===== src/rtl/seg_pkg.sv =====
// Shared constants and types for the seven-segment display driver.
// Segment patterns are active-low, bit order {g,f,e,d,c,b,a}.
package seg_pkg;

  localparam int NUM_DIGITS = 4;

  typedef logic [3:0] bcd_t;
  typedef logic [6:0] seg_t;

  localparam seg_t SEG_0     = 7'h40;
  localparam seg_t SEG_1     = 7'h79;
  localparam seg_t SEG_2     = 7'h24;
  localparam seg_t SEG_3     = 7'h30;
  localparam seg_t SEG_4     = 7'h19;
  localparam seg_t SEG_5     = 7'h12;
  localparam seg_t SEG_6     = 7'h02;
  localparam seg_t SEG_7     = 7'h78;
  localparam seg_t SEG_8     = 7'h00;
  localparam seg_t SEG_9     = 7'h10;
  localparam seg_t SEG_MINUS = 7'h3F;
  localparam seg_t SEG_BLANK = 7'h7F;

  // Scan position; digit 0 is the rightmost digit.
  typedef enum logic [1:0] {
    DIG0 = 2'd0,
    DIG1 = 2'd1,
    DIG2 = 2'd2,
    DIG3 = 2'd3
  } scan_idx_t;

endpackage


===== src/rtl/bcd_to_seg.sv =====
// Combinational BCD nibble to active-low seven-segment pattern.
// Non-decimal codes (10-15) show nothing rather than a hex glyph.
module bcd_to_seg
  import seg_pkg::*;
(
  input  bcd_t bcd,
  output seg_t seg
);

  // Lookup of the glyph for one decimal digit.
  always_comb begin
    seg = SEG_BLANK;
    case (bcd)
      4'd0:    seg = SEG_0;
      4'd1:    seg = SEG_1;
      4'd2:    seg = SEG_2;
      4'd3:    seg = SEG_3;
      4'd4:    seg = SEG_4;
      4'd5:    seg = SEG_5;
      4'd6:    seg = SEG_6;
      4'd7:    seg = SEG_7;
      4'd8:    seg = SEG_8;
      4'd9:    seg = SEG_9;
      default: seg = SEG_BLANK;
    endcase
  end

endmodule


===== src/rtl/seven_seg_scanner.sv =====
// Four-digit multiplexed common-anode display driver. A BCD word is
// captured into shadow registers on load, then each digit is enabled in
// turn for REFRESH_DIV cycles with optional leading-zero blanking and a
// minus sign in the leftmost position.
module seven_seg_scanner
  import seg_pkg::*;
#(
  parameter int REFRESH_DIV = 100000
) (
  input  logic        clk,
  input  logic        reset,
  input  logic [15:0] digits,
  input  logic        load,
  input  logic        neg,
  input  logic        blank_lz,
  output logic [3:0]  an,
  output logic [6:0]  seg,
  output logic        dp
);

  localparam int CNT_W = $clog2(REFRESH_DIV);
  localparam logic [CNT_W-1:0] CNT_LAST = CNT_W'(REFRESH_DIV - 1);

  logic [CNT_W-1:0]      div_cnt;
  logic                  tick;
  scan_idx_t             idx;

  logic [15:0]           sh_digits;
  logic                  sh_neg;
  logic                  sh_lz;

  bcd_t                  nib [NUM_DIGITS];
  logic [NUM_DIGITS-1:0] is_zero;
  logic [NUM_DIGITS-1:0] lead_zero;

  bcd_t                  sel_nib;
  seg_t                  dec_seg;
  seg_t                  seg_next;

  // Refresh divider; the wrap cycle advances the scan.
  always_ff @(posedge clk or posedge reset) begin
    if (reset) begin
      div_cnt <= '0;
    end else if (div_cnt == CNT_LAST) begin
      div_cnt <= '0;
    end else begin
      div_cnt <= div_cnt + 1'b1;
    end
  end

  assign tick = (div_cnt == CNT_LAST);

  // Shadow copy of the input word so a frame never mixes old and new digits.
  always_ff @(posedge clk or posedge reset) begin
    if (reset) begin
      sh_digits <= '0;
      sh_neg    <= 1'b0;
      sh_lz     <= 1'b0;
    end else if (load) begin
      sh_digits <= digits;
      sh_neg    <= neg;
      sh_lz     <= blank_lz;
    end
  end

  generate
    for (genvar gi = 0; gi < NUM_DIGITS; gi++) begin : g_nib
      assign nib[gi]     = sh_digits[gi*4 +: 4];
      assign is_zero[gi] = (sh_digits[gi*4 +: 4] == 4'd0);
    end
  endgenerate

  // A digit is a leading zero when it and everything to its left are zero.
  // When a minus sign occupies digit 3, that position no longer blocks the
  // blanking of digit 2, so "-  7" rather than "-0 7".
  assign lead_zero[3] = is_zero[3] & ~sh_neg;
  assign lead_zero[2] = is_zero[2] & (is_zero[3] | sh_neg);
  assign lead_zero[1] = is_zero[1] & lead_zero[2];
  assign lead_zero[0] = 1'b0;

  assign sel_nib = nib[idx];

  bcd_to_seg u_bcd_to_seg (
    .bcd (sel_nib),
    .seg (dec_seg)
  );

  // Override priority: minus sign, then leading-zero blank, then glyph.
  always_comb begin
    seg_next = dec_seg;
    if ((idx == DIG3) && sh_neg) begin
      seg_next = SEG_MINUS;
    end else if (lead_zero[idx] && sh_lz) begin
      seg_next = SEG_BLANK;
    end
  end

  // Scan FSM plus registered anode/segment outputs. Outputs are built from
  // the pre-edge idx, so they trail idx by one cycle and the anode is a
  // clean one-hot-low word every cycle.
  always_ff @(posedge clk or posedge reset) begin
    if (reset) begin
      idx <= DIG0;
      an  <= 4'b1111;
      seg <= SEG_BLANK;
    end else begin
      if (tick) begin
        case (idx)
          DIG0:    idx <= DIG1;
          DIG1:    idx <= DIG2;
          DIG2:    idx <= DIG3;
          default: idx <= DIG0;
        endcase
      end
      an  <= ~(4'b0001 << idx);
      seg <= seg_next;
    end
  end

  assign dp = 1'b1;

endmodule


===== config.mk =====
export PLATFORM = asap7
export DESIGN_NAME = seven_seg_scanner
export DESIGN_NICKNAME = d
export VERILOG_FILES = /design/src/rtl/seg_pkg.sv /design/src/rtl/bcd_to_seg.sv /design/src/rtl/seven_seg_scanner.sv
export SDC_FILE = /design/constraint.sdc
export NUM_CORES = 1
export LEC_CHECK = 0
export BUFFER_PORTS_ARGS = -buffer_cell BUFx4_ASAP7_75t_R
export CORE_UTILIZATION = 63
export CORNER = WC
export CTS_CLUSTER_DIAMETER = 40
export DETAILED_ROUTE_END_ITERATION = 8
export PLACE_DENSITY_LB_ADDON = 0.25
export SLEW_MARGIN = 0
export SYNTH_ARGS = -nofsm -noshare
export SYNTH_HDL_FRONTEND = slang
export SYNTH_SLANG_ARGS = --single-unit

===== constraint.sdc =====
# times in ps, capacitances in fF
create_clock -name clk -period 1300 [get_ports clk]
set_input_delay 0 -clock clk [delete_from_list [all_inputs] [get_ports clk]]
set_output_delay 0 -clock clk [all_outputs]
set_load 10 [all_outputs]

==> summary.txt, run 1 <==
Timing
  • WHS: slightly below 1 ps
  • Post-route setup TNS: 0 ps
  • Unrepaired setup endpoints after global routing: no
  • Final hold vios: 0
  • Max Clk Rate: approximately 2100 MHz
  • Final min period: roughly 480 ps
  • Crit share post-route: a little under two fifths
  • Final setup viols: 0
  • Clock skew after layout: around 12 ps
  • Max-Slew Margin vs Limit: just over 30%
  • Worst-margin pin slew: ~220 ps
  • Final Max Slew Viols: 0
  • Setup ws final: 815 ps

Drt
  • Iter 0 DRT Violations: 46
  • Total iterations of the first detailed-routing run: 3
  • Post-Route WL: 673 um
  • Wire length on M3: ~370 um
  • WL M2: about 210 um
  • Vias per cell: 6.13
  • Routed length per placed instance: roughly 1.6 um
  • Via count: approximately 2600
  • Post-DRT Antenna Nets: 0
  • DRC: 0
  • WL M4: 75 um

Place
  • DP Worst Slack: ~840 ps
  • Port Buf Inserts: 31
  • RePlAce Congestion: ~0.53
  • Dpl hpwl: roughly 390 um

Clocking
  • CTS Sinks: between 40 and 50
  • Worst skew pair latency: 86 ps
  • CTS Buf Count: 5
  • H-tree depth: 2
  • CTS max path bufs: 2
  • CTS tree: done
  • Setup repair bufs after CTS: 0
  • CTS resizes: 0
  • Clock transition at path regs: between 70 and 80 ps
  • Clk Tree Root Cell: BUFx2

Critical path
  • End point of the critical path: div_cnt[16]
  • Crit-path slowest cell: DFFASRHQNx1
  • Crit. path cell count: 5
  • Element type at the critical path end: flip-flop
  • Worst EP arrival: 543 ps
  • RR Startpoint: div_cnt[0]
  • Setup crit start kind: flip-flop
  • Setup CP Type: reg -> reg
  • FF-to-FF path depth: 5
  • Register-to-Register Setup Slack: about 800 ps
  • CP Cell Sequence: OR5x2 > OR4x2 > OR5x1 > NOR2x1 > AO21x2
  • CP Max Fanout: 6
  • Max stage delay on crit path: ~130 ps
  • Bufs and invs on worst path: 0
  • Worst Setup SP: div_cnt[0]
  • Required @ worst endpoint: between 1000 and 1500 ps
  • CP delay by family, top: simple AND/OR/NAND/NOR gates
  • Reg2reg end: div_cnt[16]

GRT
  • First-pass GRT wire length: 982 um
  • Vias in the first global route: between 2000 and 2500
  • Largest net degree at the start of global routing: 35
  • GR Overflow Total: 0
  • GRT Overall Usage: about 8.5%

Synth
  • Commonest cells post-synth: 48 x DFFASRHQNx1, 31 x INVx1, 31 x NAND2x1
  • Share of the synthesized area in the top cell type: 51.3%
  • Count leader, synth: DFFASRHQNx1
  • Top post-synthesis cells by area: DFFASRHQNx1 51%, NAND2x1 7.6%, OA21x2 4.9%, INVx1 3.8%, NOR2x1 3.5%
  • Yosys warns: 1
  • Post-Synthesis Cells: 232
  • Sequential share of the synthesized area: about half
  • Ys async rst share: 100%
  • Library cells used by synthesis: 34
  • Ys flop type: DFFASRHQNx1
  • Post-synth top area cell: DFFASRHQNx1
  • Syn Area/Cell: between 0.15 and 0.2 um^2
  • Register bit count reported by yosys: 48
  • Cell Area, Synth: between 30 and 40 um^2

Floorplanning
  • FP Rows: 27
  • Die ar.: approximately 90 um^2
  • Initial core utilization: 65.3%
  • Num ports: 33
  • Core ar.: 54.3 um^2
  • DIE WIDTH: between 9 and 10 um
  • Die height: 9.50 um

Outcome
  • Status: finished clean

Final layout
  • Multi-input gate area: 15.2 um^2
  • Share of cells above drive strength 1: 43.2%
  • Register area: around 18 um^2
  • Antenna diode count: 0
  • Final nets: ~390
  • Layout fillers: 220
  • Area delta synth->final: 31.0%

Pwr
  • Power density over cell area: approximately 1400 nW/um^2
  • Leakage power: between 400 and 500 nW
  • Peak supply drop: between 400 and 500 uV

Min path
  • Hold Path Class: in -> async

Flow run
  • Max Cap Viol: 0
[through the flow]
step / area, um^2 / util [%] / power (mW) / std cells
2_1_floorplan: 37.6 / - / 0.0409 / 280
3_3_place_gp: 41.8 / 76.9 / 0.0440 / 358
3_5_place_dp: 41.8 / 76.9 / 0.0442 / 358
4_1_cts: 45.7 / 84.1 / 0.0624 / 410
5_1_grt: 46.4 / 85.5 / 0.0649 / 420
6_report: 46.4 / 85.5 / 0.0633 / 420
[sequential cells by signal, indices dropped and copies added (netlist names)]
register   flops
div_cnt       17
sh_digits     16
seg            7
an             4
idx            2
sh_lz          1
sh_neg         1
[worst register-to-register path: stages, from the launching register on]
cell and delay [ps]:
DFFASRHQNx1 132, OR5x2 104, OR4x2 89, OR5x1 86, NOR2x1 19, AO21x2 26
[final cells by class]
type,count,share of cell area (%)
clock buffers,7,1.38
clock inverters,1,0.157
inverters,31,2.98
multi-input cells,143,32.7
flip-flops and latches,48,39.2
well taps,54,3.39
tie cells,49,4.62
repair buffers,87,15.6
[logic make-up (layout without fill, tap and decap cells)]
group,count (synthesis),count (layout),share of synthesized area (%)
AOI/OAI and AO/OA,47,47,14.6
xor gates and xnor gates,13,13,5.96
buffers and inverters,40,126,5.76
DFF,48,48,51.3
other,1,49,0.123
and+or+nand+nor,83,83,22.2
[layer usage]
metal | vias up | track usage, % | share of wire (%)
M6 | 0 | 0 | 0
M3 | 173 | 17.5 | 54
M1 | 978 | - | -
M7 | - | 0 | 0
M5 | 0 | 2.98 | 2.7
M4 | 22 | 3.17 | 11
M2 | 1402 | 17.8 | 32
[placed cells by master, fill, tap and decap left out, types with 2 or more instances in the layout]
cell type	count
AO21x1	7
INVx2	2
XNOR2x2	5
AND3x1	2
OA211x2	10
INVx1	29
BUFx2	62
NOR2x1	14
BUFx4	31
OAI21x1	5
OR2x2	6
AND4x1	5
OR5x1	2
OR3x1	4
DFFASRHQNx1	48
OAI22x1	2
XOR2x2	6
OA21x2	17
OR4x2	2
OR4x1	4
AOI21x1	2
TIEHIx1	49
AND2x2	8
NAND2x1	31
[worst min-delay path by stage]
| stage | depth (start not counted) | start | to |
|---|---|---|---|
| 3_3_place_gp | 2 | digits[1] | sh_digits[1] |
| 4_1_cts | 4 | reset | div_cnt[14] |
| 6_report | 4 | reset | div_cnt[14] |
| 2_1_floorplan | 1 | digits[1] | sh_digits[1] |
| 3_5_place_dp | 2 | digits[1] | sh_digits[1] |
| 5_1_grt | 4 | digits[11] | sh_digits[11] |
[power by group]
| group | total (mW) | switching, mW | internal (mW) |
|---|---|---|---|
| Combinational | 0.0170 | 0.00900 | 0.00767 |
| Sequential | 0.0292 | 0.00148 | 0.0276 |
| Clock | 0.0171 | 0.0106 | 0.00649 |
| Total | 0.0633 | 0.0211 | 0.0418 |
[what timing repair did]
item / 4_1_cts / 5_1_grt
setup endpoints to repair: 0 / 0
hold buffers: 44 / 10
endpoints found under the hold margin: 37 / 10
Note: power is estimated with default switching activity, not from simulation.
==> run 2: changes to the inputs <==
--- a/config.mk
+++ b/config.mk
@@ -6,7 +6,7 @@
 export NUM_CORES = 1
 export LEC_CHECK = 0
 export BUFFER_PORTS_ARGS = -buffer_cell BUFx4_ASAP7_75t_R
-export CORE_UTILIZATION = 63
+export CORE_UTILIZATION = 58
 export CORNER = WC
 export CTS_CLUSTER_DIAMETER = 40
 export DETAILED_ROUTE_END_ITERATION = 8
==> constraint.sdc (replaced) <==
# times in ps, capacitances in fF
create_clock -name clk -period 470 [get_ports clk]
set_input_delay 0 -clock clk [delete_from_list [all_inputs] [get_ports clk]]
set_output_delay 0 -clock clk [all_outputs]
set_load 10 [all_outputs]
==> run 2 against run 1 <==
Net effect:
- non-clock buffer count increased by 17
- maximum frequency increased by 5.9%
- clock-buffer cell count decreased by 1
- critical path depth unchanged
- highest routed layer unchanged
==> summary.txt, run 2 (synthesis results as in run 1) <==
Clocking
  • H-tree depth: 2 (unchanged)
  • CTS tree: done
  • CTS Buf Count: 5 (unchanged)
  • CTS max path bufs: 2 (unchanged)
  • CTS Sinks: 48 (unchanged)
  • Clock transition at path regs: 70 ps (about the same)
  • CTS resizes: 0 (unchanged)
  • Worst skew pair latency: 88 ps (+2 ps)
  • Clk Tree Root Cell: BUFx2
  • Setup repair bufs after CTS: 0 (unchanged)

Critical path
  • CP Cell Sequence: OR5x2 > OR4x2 > OR5x1 > NOR2x1 > AO21x2
  • Setup crit start kind: flip-flop
  • CP Max Fanout: 5 (-1)
  • Setup CP Type: reg -> reg
  • Crit-path slowest cell: DFFASRHQNx1
  • FF-to-FF path depth: 5 (unchanged)
  • Element type at the critical path end: flip-flop
  • Required @ worst endpoint: 531 ps (-827 ps)
  • Worst EP arrival: 518 ps (-24 ps)
  • Max stage delay on crit path: 116 ps (-16 ps)

Timing
  • Final Max Slew Viols: 0 (unchanged)
  • Max Clk Rate: 2180 MHz (+5.9%)
  • Final hold vios: 0 (unchanged)
  • Setup ws final: 12.3 ps (-803 ps)
  • Post-route setup TNS: 0 ps (unchanged)
  • Max-Slew Margin vs Limit: 29.2% (-1.2 points)
  • Final min period: 458 ps (-27.0 ps)
  • WHS: 8.28 ps (+7.32 ps)
  • Crit share post-route: 97.4% (+60 points)
  • Unrepaired setup endpoints after global routing: no
  • Clock skew after layout: 10.2 ps (-1.34 ps)
  • Worst-margin pin slew: 226 ps (+3.84 ps)
  • Final setup viols: 0 (unchanged)

Drt
  • Routed length per placed instance: 1.58 um (-1.3%)
  • Via count: 2641 (+2.6%)
  • DRC: 0 (unchanged)
  • WL M4: 74 um (-1.3%)
  • WL M2: 217 um (+1.9%)
  • Total iterations of the first detailed-routing run: 4 (+1)
  • Vias per cell: 6.02 (-1.9%)
  • Wire length on M3: 379 um (+3.6%)
  • Post-DRT Antenna Nets: 0 (unchanged)
  • Post-Route WL: 694 um (+3.1%)
  • Iter 0 DRT Violations: 90 (+96%)

Pwr
  • Internal power: 0.116 mW (+180%)
  • Sw power: 0.0605 mW (+190%)
  • Sequential Power Share: 45.5% (-0.6 points)
  • Comb power frac: 27.2% (+0.3 points)
  • Power density over cell area: 3710 nW/um^2 (+170%)
  • Peak supply drop: 1600 uV (+240%)
  • Clock share of power: 27.3% (+0.3 points)
  • Final Power: 0.177 mW (+180%)
  • Leakage power: 481 nW (+5.5%)
  • Sw frac: 34.1% (+0.84 points)

Final layout
  • Area delta synth->final: 34.7%
  • Biggest register: div_cnt
  • Layout fillers: 240 (+9.1%)
  • Largest register FFs: 17 (unchanged)
  • Post-route insts no fill: 439 (+4.5%)
  • Final nets: 403 (+4.4%)
  • Antenna diode count: 0 (unchanged)
  • Share of cells above drive strength 1: 45.7% (+2.5 points)
  • Fin area: 47.8 um^2 (+2.9%)
  • Most common cell after layout, fill and taps aside: BUFx2
  • Register area: 18.2 um^2 (unchanged)
  • Multi-input gate area: 15.2 um^2 (unchanged)
  • Top flop regs: div_cnt: 17 flops, sh_digits: 16 flops, seg: 7 flops
  • Commonest cells after routing, fill and taps aside: 77 x BUFx2, 49 x TIEHIx1, 48 x DFFASRHQNx1
  • Fin util: 81.3% (-4.2 points)

GRT
  • GR Overflow Total: 0 (unchanged)
  • Largest net degree at the start of global routing: 35 (unchanged)
  • Vias in the first global route: 2471 (+9.0%)
  • First-pass GRT wire length: 1130 um (+15%)
  • GRT Overall Usage: 9.11% (+0.63 points)

Min path
  • Hold Path Class: in -> async

Place
  • Placed inst area: 42.7 um^2 (+2.3%)
  • DP Cell Count: 372 (+3.9%)
  • RePlAce Congestion: 0.573 (+7.7%)
  • DP Worst Slack: 28.1 ps (-809 ps)
  • Port Buf Inserts: 31 (unchanged)
  • Dpl hpwl: 430 um (+10%)

Floorplanning
  • Initial core utilization: 60.3% (-5.0 points)
  • Die height: 9.82 um (+3.3%)
  • Num ports: 33 (unchanged)
  • FP Rows: 28 (+3.7%)
  • DIE WIDTH: 9.82 um (+3.3%)
  • Core ar.: 58.8 um^2 (+8.2%)
  • Die ar.: 96.4 um^2 (+6.8%)

Flow run
  • Max Cap Viol: 0 (unchanged)

Outcome
  • Status: finished clean
==> run 2: path summary, 6_finish.rpt <==
check                           start            to  slack [ps]
min                             reset   div_cnt[14]           8
max in group asynchronous       reset    div_cnt[7]         312
max reg2reg                div_cnt[3]   div_cnt[16]          12
min in group clk            digits[4]  sh_digits[4]          23
max                        div_cnt[3]   div_cnt[16]          12
min reg2reg                div_cnt[4]    div_cnt[4]         108
==> run 2: timing repair <==
action / CTS / global route
hold buffers: 58 / 1
endpoints found under the setup margin: 0 / 0
endpoints found under the hold margin: 41 / 1
==> run 2: final cells by class <==
| type | count | area share [%] |
|---|---|---|
| Multi-Input combinational cell | 143 | 31.8 |
| Tap cell | 56 | 3.42 |
| Tie cell | 49 | 4.49 |
| Timing Repair Buffer | 104 | 17.8 |
| Clock buffer | 6 | 1.19 |
| Sequential cell | 48 | 38.1 |
| Inverter | 31 | 2.90 |
| Clock inverter | 2 | 0.336 |
==> run 2: layer usage <==
metal	track usage [%]	part of all wire [%]
M7	0	0
M6	0	0
M5	2.86	3.2
M4	3.04	11
M3	19.6	55
M2	18.8	31
==> run 2: worst max-delay path, delay by kind of cell (launching register included) <==
| kind | cells | cell delay, ps |
|---|---|---|
| simple gates | 4 | 289 |
| flops | 1 | 116 |
| compound gates | 1 | 25 |
==> run 2: power groups by stage <==
stage	logic (mW)	registers, mW	clock network (mW)
floorplan	0.0304	0.0821	0
global placement	0.0388	0.0826	0
detailed placement	0.0391	0.0828	0
CTS	0.0467	0.0805	0.0477
global route	0.0499	0.0809	0.0511
finish	0.0481	0.0807	0.0484
==> run 3: changes to the inputs <==
--- a/config.mk
+++ b/config.mk
@@ -9,8 +9,9 @@
 export CORE_UTILIZATION = 58
 export CORNER = WC
 export CTS_CLUSTER_DIAMETER = 40
+export CTS_CLUSTER_SIZE = 16
 export DETAILED_ROUTE_END_ITERATION = 8
-export PLACE_DENSITY_LB_ADDON = 0.25
+export PLACE_DENSITY = 0.83
 export SLEW_MARGIN = 0
 export SYNTH_ARGS = -nofsm -noshare
 export SYNTH_HDL_FRONTEND = slang
==> run 3 against run 2 <==
Net effect:
- worst hold slack better by 5.6 ps
- power increased by 2.6%
- non-clock buffer count grew 2
- global-route usage shrank 0.31 points
- core utilization increased by 0.50 points
- clock power grew 11%
- final cell count rose by 0.46%
- sequential cell count did not move
- via count is 2.0% higher
- cell area rose by 0.61%
- clock-buffer cell count increased by 1
- worst setup slack got worse by 8.0 ps
- critical endpoint unchanged
- largest power group unchanged
==> summary.txt, run 3 (synthesis results as in run 1) <==
Critical path
  • FF-to-FF path depth: 5 (unchanged)
  • Worst Setup SP: div_cnt[3]
  • RR Startpoint: div_cnt[3]
  • CP Cell Sequence: OR5x2 > OR4x2 > OR5x1 > NOR2x1 > AO21x2
  • Element type at the critical path end: flip-flop
  • CP Max Fanout: 6 (+1)
  • Setup crit start kind: flip-flop
  • Max stage delay on crit path: 111 ps (-5 ps)
  • Required @ worst endpoint: 530 ps (about the same)
  • Crit-path slowest cell: DFFASRHQNx1
  • Worst EP arrival: 525 ps (+7 ps)
  • Register-to-Register Setup Slack: 4 ps (-8 ps)
  • Reg2reg end: div_cnt[16]
  • Setup CP Type: reg -> reg

Floorplanning
  • Die ar.: 96.4 um^2 (unchanged)
  • FP Rows: 28 (unchanged)
  • Die height: 9.82 um (unchanged)
  • Core ar.: 58.8 um^2 (unchanged)
  • DIE WIDTH: 9.82 um (unchanged)
  • Initial core utilization: 60.3% (unchanged)
  • Num ports: 33 (unchanged)

GRT
  • GRT Max-Usage Layer: M2
  • M2 GRT Util: 18.8% (about the same)
  • GRT Overall Usage: 8.79% (-0.31 points)
  • M4 GRT Util: 2.54% (-0.50 points)
  • M3 Use GR: 17.5% (-2.2 points)
  • First-pass GRT wire length: 1100 um (-2.2%)
  • Largest net degree at the start of global routing: 35 (unchanged)
  • GR Overflow Total: 0 (unchanged)
  • Vias in the first global route: 2420 (-2.1%)

Timing
  • Final min period: 466 ps (+8.00 ps)
  • Post-route setup TNS: 0 ps (unchanged)
  • Final setup viols: 0 (unchanged)
  • Max Clk Rate: 2150 MHz (-1.7%)
  • Final hold vios: 0 (unchanged)
  • Max-Slew Margin vs Limit: 31.0% (+1.7 points)
  • Worst-margin pin slew: 221 ps (-5.51 ps)
  • WHS: 13.9 ps (+5.60 ps)
  • Final Max Slew Viols: 0 (unchanged)
  • Clock skew after layout: 10.4 ps (+0.186 ps)
  • Crit share post-route: 99.1% (+1.7 points)
  • Setup ws final: 4.31 ps (-8.00 ps)

Outcome
  • Status: finished clean

Final layout
  • Final nets: 405 (+0.50%)
  • Largest register FFs: 17 (unchanged)
  • Post-route insts no fill: 441 (+0.46%)
  • Fin util: 81.7% (+0.50 points)
  • Commonest cells after routing, fill and taps aside: 78 x BUFx2, 49 x TIEHIx1, 48 x DFFASRHQNx1
  • Area delta synth->final: 35.5%
  • Most common cell after layout, fill and taps aside: BUFx2
  • Share of cells above drive strength 1: 46.0% (+0.28 points)
  • Top flop regs: div_cnt: 17 flops, sh_digits: 16 flops, seg: 7 flops
  • Biggest register: div_cnt
  • Fin area: 48.1 um^2 (+0.61%)
  • Antenna diode count: 0 (unchanged)

Clocking
  • CTS resizes: 0 (unchanged)
  • Clock transition at path regs: 70 ps (about the same)
  • Clk Tree Root Cell: BUFx2
  • CTS Buf Count: 5 (unchanged)
  • CTS tree: done
  • Worst skew pair latency: 86 ps (-2 ps)
  • CTS max path bufs: 2 (unchanged)
  • CTS Sinks: 48 (unchanged)
  • H-tree depth: 2 (unchanged)

Pwr
  • Peak supply drop: 1290 uV (-19%)
  • Power density over cell area: 3780 nW/um^2 (+2.0%)
  • Leakage power: 488 nW (+1.5%)
  • Final Power: 0.182 mW (+2.6%)

Drt
  • Post-DRT Antenna Nets: 0 (unchanged)
  • Iter 0 DRT Violations: 49 (-46%)
  • Post-Route WL: 668 um (-3.7%)
  • DRC: 0 (unchanged)
  • Via count: 2695 (+2.0%)
  • Vias per cell: 6.11 (+1.6%)
  • Routed length per placed instance: 1.51 um (-4.2%)
  • Total iterations of the first detailed-routing run: 2 (-2)

Place
  • Dpl hpwl: 418 um (-2.8%)
  • RePlAce Congestion: 0.566 (-1.2%)
  • DP Cell Count: 371 (-0.27%)
  • DP Worst Slack: 19.7 ps (-8.43 ps)
  • Placed inst area: 42.7 um^2 (-0.14%)
  • Port Buf Inserts: 31 (unchanged)

Flow run
  • Max Cap Viol: 0 (unchanged)

Min path
  • Hold Path Class: in -> async
-- run 3: cell count changes in the layout (fill, tap and decap cells not counted) --
cell   delta
BUFx2     +1
BUFx3     +1
BUFx8     +1
INVx3     -1
INVx4     -1
INVx6     +1
-- run 3: repair_timing --
item,CTS,global route
endpoints found under the hold margin,44,1
endpoints found under the setup margin,0,1
setup buffers,0,3
hold buffers,58,1
-- run 3: how the worst max path moves through the flow --
| stage | depth (start not counted) | slack, ps | endpoint |
|---|---|---|---|
| 2_1_floorplan | 5 | 19 | div_cnt[16] |
| 3_3_place_gp | 5 | 25 | div_cnt[16] |
| 3_5_place_dp | 5 | 20 | div_cnt[16] |
| 4_1_cts | 5 | 7 | div_cnt[16] |
| 5_1_grt | 5 | -3 | div_cnt[16] |
| 6_report | 5 | 4 | div_cnt[16] |
-- run 3: worst max-delay path: cells and delay by family (launching register included) --
| kind | cells | cell delay (ps) |
|---|---|---|
| simple gates | 4 | 301 |
| flops | 1 | 111 |
| compound gates | 1 | 26 |
-- run 3: layer usage --
layer	vias to the layer above	wire [um]
M7	-	0
M6	0	0
M5	0	30
M4	27	64
M3	165	345
M2	1487	228
M1	1016	-
-- run 3: power breakdown --
group / switching (mW) / leakage, nW / internal [mW]
logic: 0.0250 / 359 / 0.0225
clock network: 0.0309 / 14.4 / 0.0226
registers: 0.00395 / 115 / 0.0763
total: 0.0598 / 488 / 0.121
-- run 3: final cells by class --
type	instances	area, um^2
clock buffer	7	0.744
clock inverter	1	0.117
fill	236	10.7
inverter	31	1.39
multi-input combinational	143	15.2
sequential	48	18.2
tap	56	1.63
tie	49	2.14
timing repair buffer	106	8.66
